==> src/rtl/perf_report_pkg.sv <==
// rtl/perf_report_pkg.sv - shared types, defaults and byte selection for the performance report sequencer
package perf_report_pkg;

  // Default geometry of the counter bank and the frame start marker
  localparam int         DEF_NUM_CNT = 8;
  localparam int         DEF_CNT_W   = 32;
  localparam logic [7:0] DEF_HEADER  = 8'hA5;

  // Widest snapshot the byte selector accepts; narrower snapshots are zero-extended
  localparam int         SNAP_MAX_W  = 4096;

  // Report FSM states
  typedef enum logic [2:0] {
    IDLE   = 3'd0,
    HDR    = 3'd1,
    WAIT_H = 3'd2,
    LOAD   = 3'd3,
    WAIT_P = 3'd4,
    CSUM   = 3'd5,
    WAIT_C = 3'd6
  } state_e;

  // Payload byte idx of the snapshot: counters in index order, each counter MSB byte first.
  // Counter k lives at bits [k*cnt_w +: cnt_w]; byte j of that counter (0 = MSB) sits
  // 8*j bits below its top byte.
  function automatic logic [7:0] payload_byte(
    input logic [SNAP_MAX_W-1:0] snap,
    input int unsigned           cnt_w,
    input int unsigned           idx
  );
    int unsigned bytes_per_cnt;
    int unsigned cnt_sel;
    int unsigned byte_sel;
    int unsigned bit_off;
    bytes_per_cnt = cnt_w / 8;
    cnt_sel       = idx / bytes_per_cnt;
    byte_sel      = idx % bytes_per_cnt;
    bit_off       = cnt_sel * cnt_w + (cnt_w - 8) - 8 * byte_sel;
    return snap[bit_off +: 8];
  endfunction

endpackage

==> src/rtl/perf_report_sequencer.sv <==
// rtl/perf_report_sequencer.sv - snapshots the counter bank on cpu_done and streams a framed report to UART TX
module perf_report_sequencer
  import perf_report_pkg::*;
#(
  parameter int         NUM_CNT = DEF_NUM_CNT,
  parameter int         CNT_W   = DEF_CNT_W,
  parameter logic [7:0] HEADER  = DEF_HEADER
) (
  input  logic                     clk,
  input  logic                     rst,
  input  logic                     cpu_done,
  input  logic [NUM_CNT*CNT_W-1:0] cnt_flat,
  input  logic                     tx_done,
  output logic [7:0]               tx_din,
  output logic                     tx_start,
  output logic                     busy,
  output logic                     report_done
);

  localparam int SNAP_W = NUM_CNT * CNT_W;
  localparam int NB     = SNAP_W / 8;
  localparam int IDX_W  = $clog2(NB + 1);

  localparam logic [IDX_W-1:0] LAST_IDX = IDX_W'(NB - 1);
  localparam logic [IDX_W-1:0] IDX_ONE  = IDX_W'(1);

  state_e              state_q;
  logic [SNAP_W-1:0]   snap_q;
  logic [IDX_W-1:0]    idx_q;
  logic [7:0]          checksum_q;
  logic                cpu_done_q;
  logic [7:0]          tx_din_q;
  logic                tx_start_q;
  logic                busy_q;
  logic                report_done_q;

  logic                trigger;
  logic [SNAP_MAX_W-1:0] snap_ext;
  logic [7:0]          cur_byte;
  logic [7:0]          checksum_d;

  // Rising-edge detector on cpu_done
  always_ff @(posedge clk or posedge rst) begin
    if (rst) begin
      cpu_done_q <= 1'b0;
    end else begin
      cpu_done_q <= cpu_done;
    end
  end

  assign trigger = cpu_done & ~cpu_done_q;

  // Byte selection from the frozen snapshot and the running checksum update
  always_comb begin
    snap_ext             = '0;
    snap_ext[SNAP_W-1:0] = snap_q;
    cur_byte             = payload_byte(snap_ext, CNT_W, 32'(idx_q));
    checksum_d           = checksum_q ^ cur_byte;
  end

  // Report FSM: every output is registered so tx_start/tx_din appear one cycle after
  // entering HDR, LOAD or CSUM. A trigger landing in the report_done cycle is dropped even
  // though the state is already IDLE, so back-to-back reports always need a fresh edge.
  always_ff @(posedge clk or posedge rst) begin
    if (rst) begin
      state_q       <= IDLE;
      snap_q        <= '0;
      idx_q         <= '0;
      checksum_q    <= '0;
      tx_din_q      <= '0;
      tx_start_q    <= 1'b0;
      busy_q        <= 1'b0;
      report_done_q <= 1'b0;
    end else begin
      tx_start_q    <= 1'b0;
      report_done_q <= 1'b0;
      case (state_q)
        IDLE: begin
          if (trigger && !report_done_q) begin
            snap_q     <= cnt_flat;
            busy_q     <= 1'b1;
            checksum_q <= '0;
            idx_q      <= '0;
            state_q    <= HDR;
          end
        end
        HDR: begin
          tx_din_q   <= HEADER;
          tx_start_q <= 1'b1;
          state_q    <= WAIT_H;
        end
        WAIT_H: begin
          if (tx_done) begin
            state_q <= LOAD;
          end
        end
        LOAD: begin
          tx_din_q   <= cur_byte;
          tx_start_q <= 1'b1;
          checksum_q <= checksum_d;
          state_q    <= WAIT_P;
        end
        WAIT_P: begin
          if (tx_done) begin
            if (idx_q == LAST_IDX) begin
              state_q <= CSUM;
            end else begin
              idx_q   <= idx_q + IDX_ONE;
              state_q <= LOAD;
            end
          end
        end
        CSUM: begin
          tx_din_q   <= checksum_q;
          tx_start_q <= 1'b1;
          state_q    <= WAIT_C;
        end
        WAIT_C: begin
          if (tx_done) begin
            busy_q        <= 1'b0;
            report_done_q <= 1'b1;
            state_q       <= IDLE;
          end
        end
        default: begin
          state_q <= IDLE;
        end
      endcase
    end
  end

  assign tx_din      = tx_din_q;
  assign tx_start    = tx_start_q;
  assign busy        = busy_q;
  assign report_done = report_done_q;

endmodule

==> config.mk <==
export PLATFORM = asap7
export DESIGN_NAME = perf_report_sequencer
export DESIGN_NICKNAME = d
export VERILOG_FILES = /design/src/rtl/perf_report_pkg.sv /design/src/rtl/perf_report_sequencer.sv
export SDC_FILE = /design/constraint.sdc
export NUM_CORES = 1
export LEC_CHECK = 0
export ABC_AREA = 0
export BUFFER_PORTS_ARGS = -buffer_cell BUFx2_ASAP7_75t_R
export CORE_ASPECT_RATIO = 0.9
export CORE_UTILIZATION = 62
export CORNER = BC
export DETAILED_ROUTE_END_ITERATION = 7
export PLACE_DENSITY_LB_ADDON = 0.1
export SYNTH_ARGS = -nofsm -noshare
export SYNTH_HDL_FRONTEND = slang
export SYNTH_SLANG_ARGS = --single-unit
==> constraint.sdc <==
# times in ps, capacitances in fF
create_clock -name clk -period 975 [get_ports clk]
set_input_delay 195 -clock clk [delete_from_list [all_inputs] [get_ports clk]]
set_output_delay 195 -clock clk [all_outputs]
set_load 5 [all_outputs]
==> results of run 1 <==
[per-stage QoR]
step	util [%]	hold slack, ps	cell area, µm²	power (mW)
after floorplan	-	38.04	228.6	1.972
after global placement	70.50	40.21	243.2	2.050
after detailed placement	70.60	39.90	243.5	2.066
after CTS	73.14	40.14	252.3	2.441
after global routing	73.14	40.87	252.3	2.522
final	73.14	40.22	252.3	2.460
[per-layer routing]
layer	global-route usage, %	vias to the layer above	wire, µm
M6	0	0	0
M5	3.744	2	225
M7	0	-	0
M2	36.36	8811	1701
M3	26.69	1503	2389
M4	4.439	219	852
M1	-	5718	-
[cell families (layout without fill, tap and decap cells)]
| kind of cell | after synthesis | count (layout) |
|---|---|---|
| AOI/OAI and AO/OA | 589 | 589 |
| other | 1 | 285 |
| buffers and inverters | 278 | 498 |
| and+or+nand+nor | 321 | 321 |
| DFF | 285 | 285 |
| xor gates and xnor gates | 2 | 2 |
[power groups by stage]
stage | logic (mW) | registers (mW) | clock network (mW)
after floorplan | 1.07 | 0.906 | 0
after global placement | 1.14 | 0.913 | 0
after detailed placement | 1.15 | 0.913 | 0
after CTS | 1.16 | 0.904 | 0.379
after global routing | 1.21 | 0.914 | 0.393
final | 1.18 | 0.905 | 0.378
[area by class of cell]
cell class,instances,area (µm²)
sequential,285,108.0
fill,1807,92.66
multi-input combinational,912,91.02
timing repair buffer,283,21.40
tie,285,12.47
clock buffer,60,8.777
inverter,155,6.809
tap,130,3.791
[worst max-delay path, cell delays in order]
cell	delay (ps)
BUFx2	11
AND4x2	69
NAND2x2	89
BUFx6f	52
NAND2x1	35
OA21x2	20
[state kept, by name (all words and copies together) (netlist names)]
signal and cells:
snap_q 256, checksum_q 8, tx_din 8, idx_q 6
state_q 3, busy 1, cpu_done_q 1, report_done 1
tx_start 1
[layout by cell type (no fill, tap or decap), drive strengths merged, types with 5 or more instances in the layout]
cell	n
NAND2	265
DFFASRHQN	285
OA211	132
TIEHI	285
AOI21	6
BUF	343
NOR2	8
AO21	143
INV	155
OA33	27
AND3	7
AO32	5
OA21	258
AND2	16
OR3	14
AOI22	7
[final timing paths]
path	from	end
hold reg to reg	busy	busy
max in group asynchronous	rst	snap_q[107]
setup / recovery	cpu_done	snap_q[108]
hold / removal	busy	busy
min in group asynchronous	rst	cpu_done_q
setup reg to reg	state_q[2]	snap_q[108]
==> impl_metrics.py, run 1 <==
metrics = {
    "run_status": {
        "run_status": "finished clean",
    },
    "power_and_ir_drop": {
        "p_sw_share_pct": 34.09,
        "power.net_switching_mw": 0.8385,
        "pwr-share-comb_pct": 47.8,
        "ir_drop_mv": 3.565,
        "p_int_mw": 1.621,
        "clkPwrFrac_pct": 15.4,
        "leakagePower_nw": 120.7,
        "power_density_nw_per_um2": 9749,
        "seqPwrFrac_pct": 36.8,
    },
    "place": {
        "place.port_buffers": 270,
        "gp_congestion": 0.5667,
        "place_hpwl_mm": 3.567,
        "dpl_worst_slack_ps": 433.5,
        "dp_cells": 2050,
    },
    "timing": {
        "rsz0062_at_grt": "false",
        "fmax_ghz": 1.820,
        "maxSlewHeadroom_pct": 4.054,
        "skew_ps": 5.118,
        "tightest_slew_ps": 307.0,
        "slew_violations": 0,
        "min_period_ps": 549.6,
        "setup_tns_ps": 0,
        "setup_violations": 0,
        "finalCritPeriodShare_pct": 56.37,
        "fin_ws_ps": 425.4,
        "final-hold-violation-count": 0,
    },
    "cts": {
        "cts_hold_buf": 0,
        "postCtsSetupRepairBufs": 0,
        "cts.sinks": 285,
        "clk_path_buf_depth": 3,
        "cts_tree": "done",
        "h-tree-depth": 2,
        "clk_latency_ps": 72,
        "clk_pin_slew_ps": 11,
        "ctsRootBufferMaster": "BUFx4",
        "numCtsBuffers": 34,
        "cts_resized": 0,
    },
    "finish": {
        "syn2layout_area_growth_pct": 16.70,
        "num_antenna_cells": 0,
        "finalNonFillerCells": 2110,
        "drive_gt1_share_pct": 40.05,
        "fin_nets": 2216,
    },
    "floorplanning": {
        "die_h_um": 19.72,
        "start_util_pct": 62.68,
        "die_area_um2": 427.5,
        "ios": 271,
        "rows": 65,
        "fp.coreArea_um2": 345.0,
        "die_w_um": 21.68,
    },
    "yosys": {
        "avgSynthCellArea_um2": 0.1465,
        "synth_ff_type": "DFFASRHQNx1",
        "synth.area.top_cells": "DFFASRHQNx1 50%, OA21x2 12%, NAND2x1 11%",
        "async_reset_ff_share_pct": 100.0,
        "yosysTopAreaCell": "DFFASRHQNx1",
        "synth_top_cells_by_count": "285 x DFFASRHQNx1, 265 x NAND2x1, 258 x OA21x2",
        "netlist_area_um2": 216.2,
        "yosys.area.top_type_share_pct": 49.97,
        "synth-xor-area-share_pct": 0.1484,
        "synth-simple-area-share_pct": 13.13,
        "yosys.area_share.adder_pct": 0,
        "synth_seq_area_share_pct": 49.97,
        "yosysWarnings": 1,
        "syn_inst": 1476,
        "synth_compound_area_share_pct": 28.79,
        "ys_types": 32,
        "yosysMostFrequentCell": "DFFASRHQNx1",
        "synth-seq-cells": 285,
        "synth_comb_area_leader": "compound AO/OA/AOI/OAI gates",
    },
    "worst_setup_path": {
        "path_max_fanout": 114,
        "arrival_ps": 604,
        "crit_type": "input pin to register",
        "r2r_cells": 5,
        "crit_path_end_kind": "register",
        "regToRegSetupSlack_ps": 468,
        "startpoint_type": "input pin",
        "required_ps": 1029,
    },
    "global_route": {
        "grt_pass1_wl_mm": 7.892,
        "grt-ovfl-total": 0,
        "grt_usage_pct": 14.36,
        "grt_max_degree": 132,
        "grt_pass1_vias": 14420,
    },
    "routing": {
        "first_pass_iters": 4,
        "ant_nets": 0,
        "routed_wl_mm": 5.169,
        "drc_errors": 0,
        "num_vias": 16250,
        "routedWlPerCell_um": 2.450,
        "drt_iter0_drc": 608,
        "viasPerCell": 7.703,
    },
    "worst_hold_path": {
        "whs_path_depth": 1,
        "hp-class": "register to register",
    },
    "run": {
        "drv_cap": 0,
    },
}
Power figures use the tool's default switching activity.
==> inputs of run 2 (changes only) <==
--- a/config.mk
+++ b/config.mk
@@ -5,10 +5,10 @@
 export SDC_FILE = /design/constraint.sdc
 export NUM_CORES = 1
 export LEC_CHECK = 0
-export ABC_AREA = 0
+export ABC_AREA = 1
 export BUFFER_PORTS_ARGS = -buffer_cell BUFx2_ASAP7_75t_R
 export CORE_ASPECT_RATIO = 0.9
-export CORE_UTILIZATION = 62
+export CORE_UTILIZATION = 58
 export CORNER = BC
 export DETAILED_ROUTE_END_ITERATION = 7
 export PLACE_DENSITY_LB_ADDON = 0.1
==> constraint.sdc (replaced) <==
# times in ps, capacitances in fF
create_clock -name clk -period 556 [get_ports clk]
set_input_delay 111.2 -clock clk [delete_from_list [all_inputs] [get_ports clk]]
set_output_delay 111.2 -clock clk [all_outputs]
set_load 5 [all_outputs]
==> impl_metrics.py, run 2 <==
metrics = {
    "run_status": {
        "run_status": "finished clean",
    },
    "finish": {
        "final_common_cell": "NOR2x1",
        "largest_register_ffs": 256,
        "final_util_pct": 67.28,
        "max_flop_register": "snap_q",
        "mostFrequentLayoutCells": "352 x NOR2x1, 285 x DFFASRHQNx1, 285 x TIEHIx1",
        "syn2layout_area_growth_pct": 15.03,
        "fin_nets": 2410,
        "num_antenna_cells": 0,
        "drive_gt1_share_pct": 19.30,
        "design_area_um2": 268.5,
        "fillers": 2262,
    },
    "yosys": {
        "netlist_area_um2": 233.4,
        "ys_types": 29,
        "synth_ff_type": "DFFASRHQNx1",
        "synth_compound_area_share_pct": 25.99,
        "synth-simple-area-share_pct": 19.65,
        "synth_comb_area_leader": "compound AO/OA/AOI/OAI gates",
        "synth.area.top_cells": "DFFASRHQNx1 46%, NOR2x1 13%, AO21x1 10%",
        "yosysTopAreaCell": "DFFASRHQNx1",
        "synth-xor-area-share_pct": 0,
        "yosys.area_share.adder_pct": 0,
        "synth_seq_area_share_pct": 46.29,
        "avgSynthCellArea_um2": 0.1411,
        "yosysWarnings": 1,
        "synth-seq-cells": 285,
        "yosys.area.top_type_share_pct": 46.29,
        "syn_inst": 1654,
        "yosysMostFrequentCell": "NOR2x1",
        "synth_top_cells_by_count": "352 x NOR2x1, 285 x DFFASRHQNx1, 275 x AO21x1",
        "async_reset_ff_share_pct": 100.0,
    },
    "timing": {
        "maxSlewHeadroom_pct": 2.891,
        "skew_ps": 4.627,
        "final-hold-violation-count": 0,
        "tightest_slew_ps": 310.7,
        "fmax_ghz": 2.253,
        "setup_violations": 0,
        "setup_tns_ps": 0,
        "fin_ws_ps": 112.2,
        "rsz0062_at_grt": "false",
        "min_period_ps": 443.8,
        "slew_violations": 0,
        "finalCritPeriodShare_pct": 79.82,
    },
    "routing": {
        "ant_nets": 0,
        "routedWlPerCell_um": 2.347,
        "first_pass_iters": 4,
        "drt_iter0_drc": 478,
        "viasPerCell": 7.124,
        "drc_errors": 0,
        "num_vias": 16430,
        "routed_wl_mm": 5.412,
    },
    "worst_setup_path": {
        "slowest_stage": "NOR2x2",
        "crit_path_end": "checksum_q[3]",
        "startpoint_type": "register",
        "critical_path.top_delay_family": "simple AND/OR/NAND/NOR gates",
        "cpPeakStageDelay_ps": 101,
        "timing.rr.start": "idx_q[0]",
        "r2r_end": "checksum_q[3]",
        "required_ps": 613,
        "arrival_ps": 501,
        "path_cells": "BUFx6f, NOR2x2, INVx2, NOR2x1, NOR2x1, AOI21x1, AOI21x1, NAND2x1, INVx1, OAI21x1, NAND2x1",
        "path_max_fanout": 111,
        "r2r_cells": 11,
        "regToRegSetupSlack_ps": 112,
        "critical_path.n_buffers_inverters": 3,
        "setup.worst_path.start": "idx_q[0]",
        "crit_type": "register to register",
        "crit_path_end_kind": "register",
        "cp.depth": 11,
    },
    "place": {
        "place.port_buffers": 270,
        "dpl_worst_slack_ps": 143.8,
        "place_hpwl_mm": 3.899,
        "gp_congestion": 0.5734,
        "detailed_place.area_um2": 260.8,
    },
    "cts": {
        "h-tree-depth": 2,
        "clk_latency_ps": 73,
        "cts_resized": 0,
        "clk_pin_slew_ps": 11,
        "clk_path_buf_depth": 3,
        "postCtsSetupRepairBufs": 0,
        "ctsRootBufferMaster": "BUFx4",
        "numCtsBuffers": 34,
        "cts.sinks": 285,
        "cts_hold_buf": 0,
        "cts_tree": "done",
    },
    "global_route": {
        "grt-ovfl-total": 0,
        "grt_max_degree": 138,
        "m3_usage_pct": 27.03,
        "gr-usage-m2_pct": 32.89,
        "top_usage_layer": "M2",
        "grt_usage_pct": 13.57,
        "grt_pass1_vias": 15320,
        "grt_pass1_wl_mm": 8.312,
        "m4_usage_pct": 3.632,
    },
    "floorplanning": {
        "ios": 271,
        "rows": 70,
        "die_area_um2": 486.8,
        "fp.coreArea_um2": 399.1,
        "die_h_um": 21.03,
        "start_util_pct": 58.49,
        "die_w_um": 23.15,
    },
    "power_and_ir_drop": {
        "leakagePower_nw": 121.1,
        "power_density_nw_per_um2": 17820,
        "ir_drop_mv": 8.237,
    },
    "worst_hold_path": {
        "hp-class": "input pin to register",
    },
    "run": {
        "drv_cap": 0,
    },
}
## run 2: changes by cell type in the layout (fill, tap and decap cells not counted), moves of 9 or more
| cell | delta |
|---|---|
| AO21x1 | +137 |
| AOI211x1 | +11 |
| AOI21x1 | +120 |
| AOI22x1 | +9 |
| NAND2x1 | -184 |
| NAND3x1 | +14 |
| NOR2x1 | +344 |
| OA211x2 | -132 |
| OA21x2 | -237 |
| OA33x2 | -27 |
| OAI21x1 | +120 |
| OR2x2 | +16 |
| OR3x1 | -14 |
## run 2: worst min-delay path by stage
stage / start / to / cells after the start / slack [ps]
4_1_cts: cpu_done / cpu_done_q / 1 / 37
3_5_place_dp: idx_q[5] / idx_q[5] / 1 / 44
5_1_grt: cpu_done / cpu_done_q / 1 / 34
2_1_floorplan: idx_q[5] / idx_q[5] / 1 / 42
3_3_place_gp: idx_q[5] / idx_q[5] / 1 / 44
6_report: cpu_done / cpu_done_q / 1 / 41
## run 2: logic make-up (layout without fill, tap and decap cells)
kind of cell    Yosys count  count (layout)
compound gates          577             577
flops                   285             285
buf+inv                 283             511
simple gates            508             508
other cells               1             285
## run 2: routing by layer
metal	wire length, µm	vias up
M2	1939	9030
M1	-	6041
M7	0	-
M3	2599	1139
M4	658	217
M6	0	0
M5	214	0
## run 2: power by group
part / internal [mW] / switching [mW] / total, mW
registers: 1.33 / 0.341 / 1.67
clock network: 0.340 / 0.270 / 0.610
logic: 1.07 / 1.44 / 2.51
## run 2: worst register-to-register path: cells and delay by family (launching register included)
kind	cells	stage delay, ps
AOI/OAI and AO/OA	3	31
DFF	1	52
buffers and inverters	3	139
and+or+nand+nor	5	208
## run 2: stage by stage
stage	hold slack, ps	total power, mW	cells
2_1_floorplan	41.72	3.937	1938
3_3_place_gp	44.20	4.124	2254
3_5_place_dp	44.49	4.146	2254
4_1_cts	36.62	4.757	2306
5_1_grt	34.03	4.944	2306
6_report	40.77	4.785	2306
## run 2: layout make-up
cell class,count,area [µm²],share of cell area [%]
clock buffer,50,7.538,2.807
clock inverter,2,0.1458,0.05430
inverter,169,7.596,2.829
multi-input combinational,1085,106.6,39.71
sequential,285,108.0,40.24
tap,140,4.082,1.520
tie,285,12.47,4.643
timing repair buffer,290,22.02,8.200
==> inputs of run 3 (changes only) <==
--- a/config.mk
+++ b/config.mk
@@ -8,7 +8,7 @@
 export ABC_AREA = 1
 export BUFFER_PORTS_ARGS = -buffer_cell BUFx2_ASAP7_75t_R
 export CORE_ASPECT_RATIO = 0.9
-export CORE_UTILIZATION = 58
+export CORE_UTILIZATION = 53
 export CORNER = BC
 export DETAILED_ROUTE_END_ITERATION = 7
 export PLACE_DENSITY_LB_ADDON = 0.1
==> constraint.sdc (replaced) <==
# times in ps, capacitances in fF
create_clock -name clk -period 399 [get_ports clk]
set_input_delay 79.8 -clock clk [delete_from_list [all_inputs] [get_ports clk]]
set_output_delay 79.8 -clock clk [all_outputs]
set_load 5 [all_outputs]
==> impl_metrics.py, run 3 (synthesis gave the netlist of run 2 again) <==
metrics = {
    "global_route": {
        "grt_usage_pct": 12.57,
        "grt_pass1_wl_mm": 8.500,
        "grt_pass1_vias": 15290,
        "grt_max_degree": 86,
        "grt-ovfl-total": 0,
    },
    "place": {
        "detailed_place.area_um2": 262.7,
        "place.port_buffers": 270,
        "dp_cells": 2276,
        "gp_congestion": 0.5703,
        "place_hpwl_mm": 4.073,
    },
    "timing": {
        "final-hold-violation-count": 0,
        "slew_violations": 0,
        "tightest_slew_ps": 213.8,
        "setup_tns_ps": 0,
        "maxSlewHeadroom_pct": 33.17,
        "fin_hold_ws_ps": 13.54,
        "fmax_ghz": 3.136,
        "finalCritPeriodShare_pct": 79.92,
        "rsz0062_at_grt": "false",
        "skew_ps": 8.189,
        "setup_violations": 0,
        "min_period_ps": 318.9,
    },
    "power_and_ir_drop": {
        "ir_drop_mv": 15.19,
        "power_density_nw_per_um2": 24480,
        "leakagePower_nw": 122.5,
    },
    "floorplanning": {
        "die_w_um": 24.12,
        "rows": 73,
        "fp.coreArea_um2": 435.3,
        "ios": 271,
        "start_util_pct": 53.62,
        "die_h_um": 21.91,
        "die_area_um2": 528.4,
    },
    "worst_setup_path": {
        "crit_type": "register to register",
        "critical_path.top_delay_family": "simple AND/OR/NAND/NOR gates",
        "slowest_stage": "DFFASRHQNx1",
        "path_max_fanout": 85,
        "startpoint_type": "register",
        "cpPeakStageDelay_ps": 67,
        "crit_path_end_kind": "register",
        "path_common_cell": "NAND2x1",
        "arrival_ps": 368,
        "critical_path.n_buffers_inverters": 1,
        "path_cells": "BUFx6f, NAND2x1, NAND2x1, AO21x1, AOI21x1, AOI21x1, NAND2x1, NAND3x1, NAND2x1",
        "required_ps": 448,
        "cp.depth": 9,
        "r2r_cells": 9,
    },
    "cts": {
        "ctsRootBufferMaster": "BUFx8",
        "clk_path_buf_depth": 3,
        "cts_tree": "done",
        "cts.sinks": 285,
        "clk_pin_slew_ps": 14,
        "h-tree-depth": 1,
        "postCtsSetupRepairBufs": 0,
        "cts_hold_buf": 0,
        "clk_latency_ps": 70,
        "cts_resized": 0,
        "numCtsBuffers": 17,
    },
    "run_status": {
        "run_status": "finished clean",
    },
    "finish": {
        "final_util_pct": 61.83,
        "finalNonFillerCells": 2305,
        "mostFrequentLayoutCells": "352 x NOR2x1, 285 x DFFASRHQNx1, 285 x TIEHIx1",
        "max_flop_register": "snap_q",
        "design_area_um2": 269.2,
        "drive_gt1_share_pct": 19.04,
        "fin_nets": 2409,
        "syn2layout_area_growth_pct": 15.32,
        "final_common_cell": "NOR2x1",
        "num_antenna_cells": 0,
        "largest_register_ffs": 256,
    },
    "routing": {
        "dr_wl_m3_mm": 2.703,
        "routedWlPerCell_um": 2.407,
        "drt_iter0_drc": 423,
        "drc_errors": 0,
        "viasPerCell": 7.115,
        "ant_nets": 0,
        "top_layer": "M5",
        "wl_m4_um": 587,
        "first_pass_iters": 4,
        "wl_m2_mm": 2.044,
        "routed_wl_mm": 5.547,
        "num_vias": 16400,
    },
    "worst_hold_path": {
        "whs_path_depth": 1,
        "hp-class": "input pin to register",
    },
    "run": {
        "drv_cap": 0,
    },
}
==> run 3: power by group <==
| group | leakage, nW | internal [mW] | switching (mW) | total, mW |
|---|---|---|---|---|
| sequential | 32.7 | 1.85 | 0.473 | 2.32 |
| combinational | 83.7 | 1.45 | 2.00 | 3.45 |
| clock | 6.22 | 0.417 | 0.399 | 0.816 |
==> run 3: per-stage QoR <==
stage	setup WS (ps)	total power [mW]
final	80.13	6.589
after CTS	107.2	6.579
after global placement	114.4	5.725
after floorplan	51.32	5.486
after detailed placement	112.1	5.763
after global routing	80.59	6.810
==> run 3: metal layers <==
layer	global-route usage (%)	up-vias
M7	0	-
M6	0	0
M5	2.816	0
M4	3.217	180
M3	25.30	1060
M2	30.51	9127
M1	-	6033
==> run 3: path summary, 6_finish.rpt <==
path | start | endpoint | slack [ps]
min in group asynchronous | rst | snap_q[88] | 28
hold / removal | cpu_done | cpu_done_q | 14
setup / recovery | idx_q[0] | checksum_q[3] | 80
max in group asynchronous | rst | snap_q[190] | 233
hold reg to reg | idx_q[5] | idx_q[5] | 46
setup reg to reg | idx_q[0] | checksum_q[3] | 80
==> run 3: area by class of cell <==
class / instances / area, µm²
clock buffer: 23 / 5.817
sequential: 285 / 108.0
timing repair buffer: 306 / 23.71
clock inverter: 6 / 0.6561
fill: 2447 / 166.2
inverter: 169 / 7.611
tap: 146 / 4.257
tie: 285 / 12.47
multi-input combinational: 1085 / 106.6
==> run 3: worst register-to-register path: stages (launching register included) <==
cell         delay [ps]
DFFASRHQNx1          67
BUFx6f               43
NAND2x1              96
NAND2x1               9
AO21x1               18
AOI21x1              11
AOI21x1              12
NAND2x1              22
NAND3x1              12
NAND2x1              11
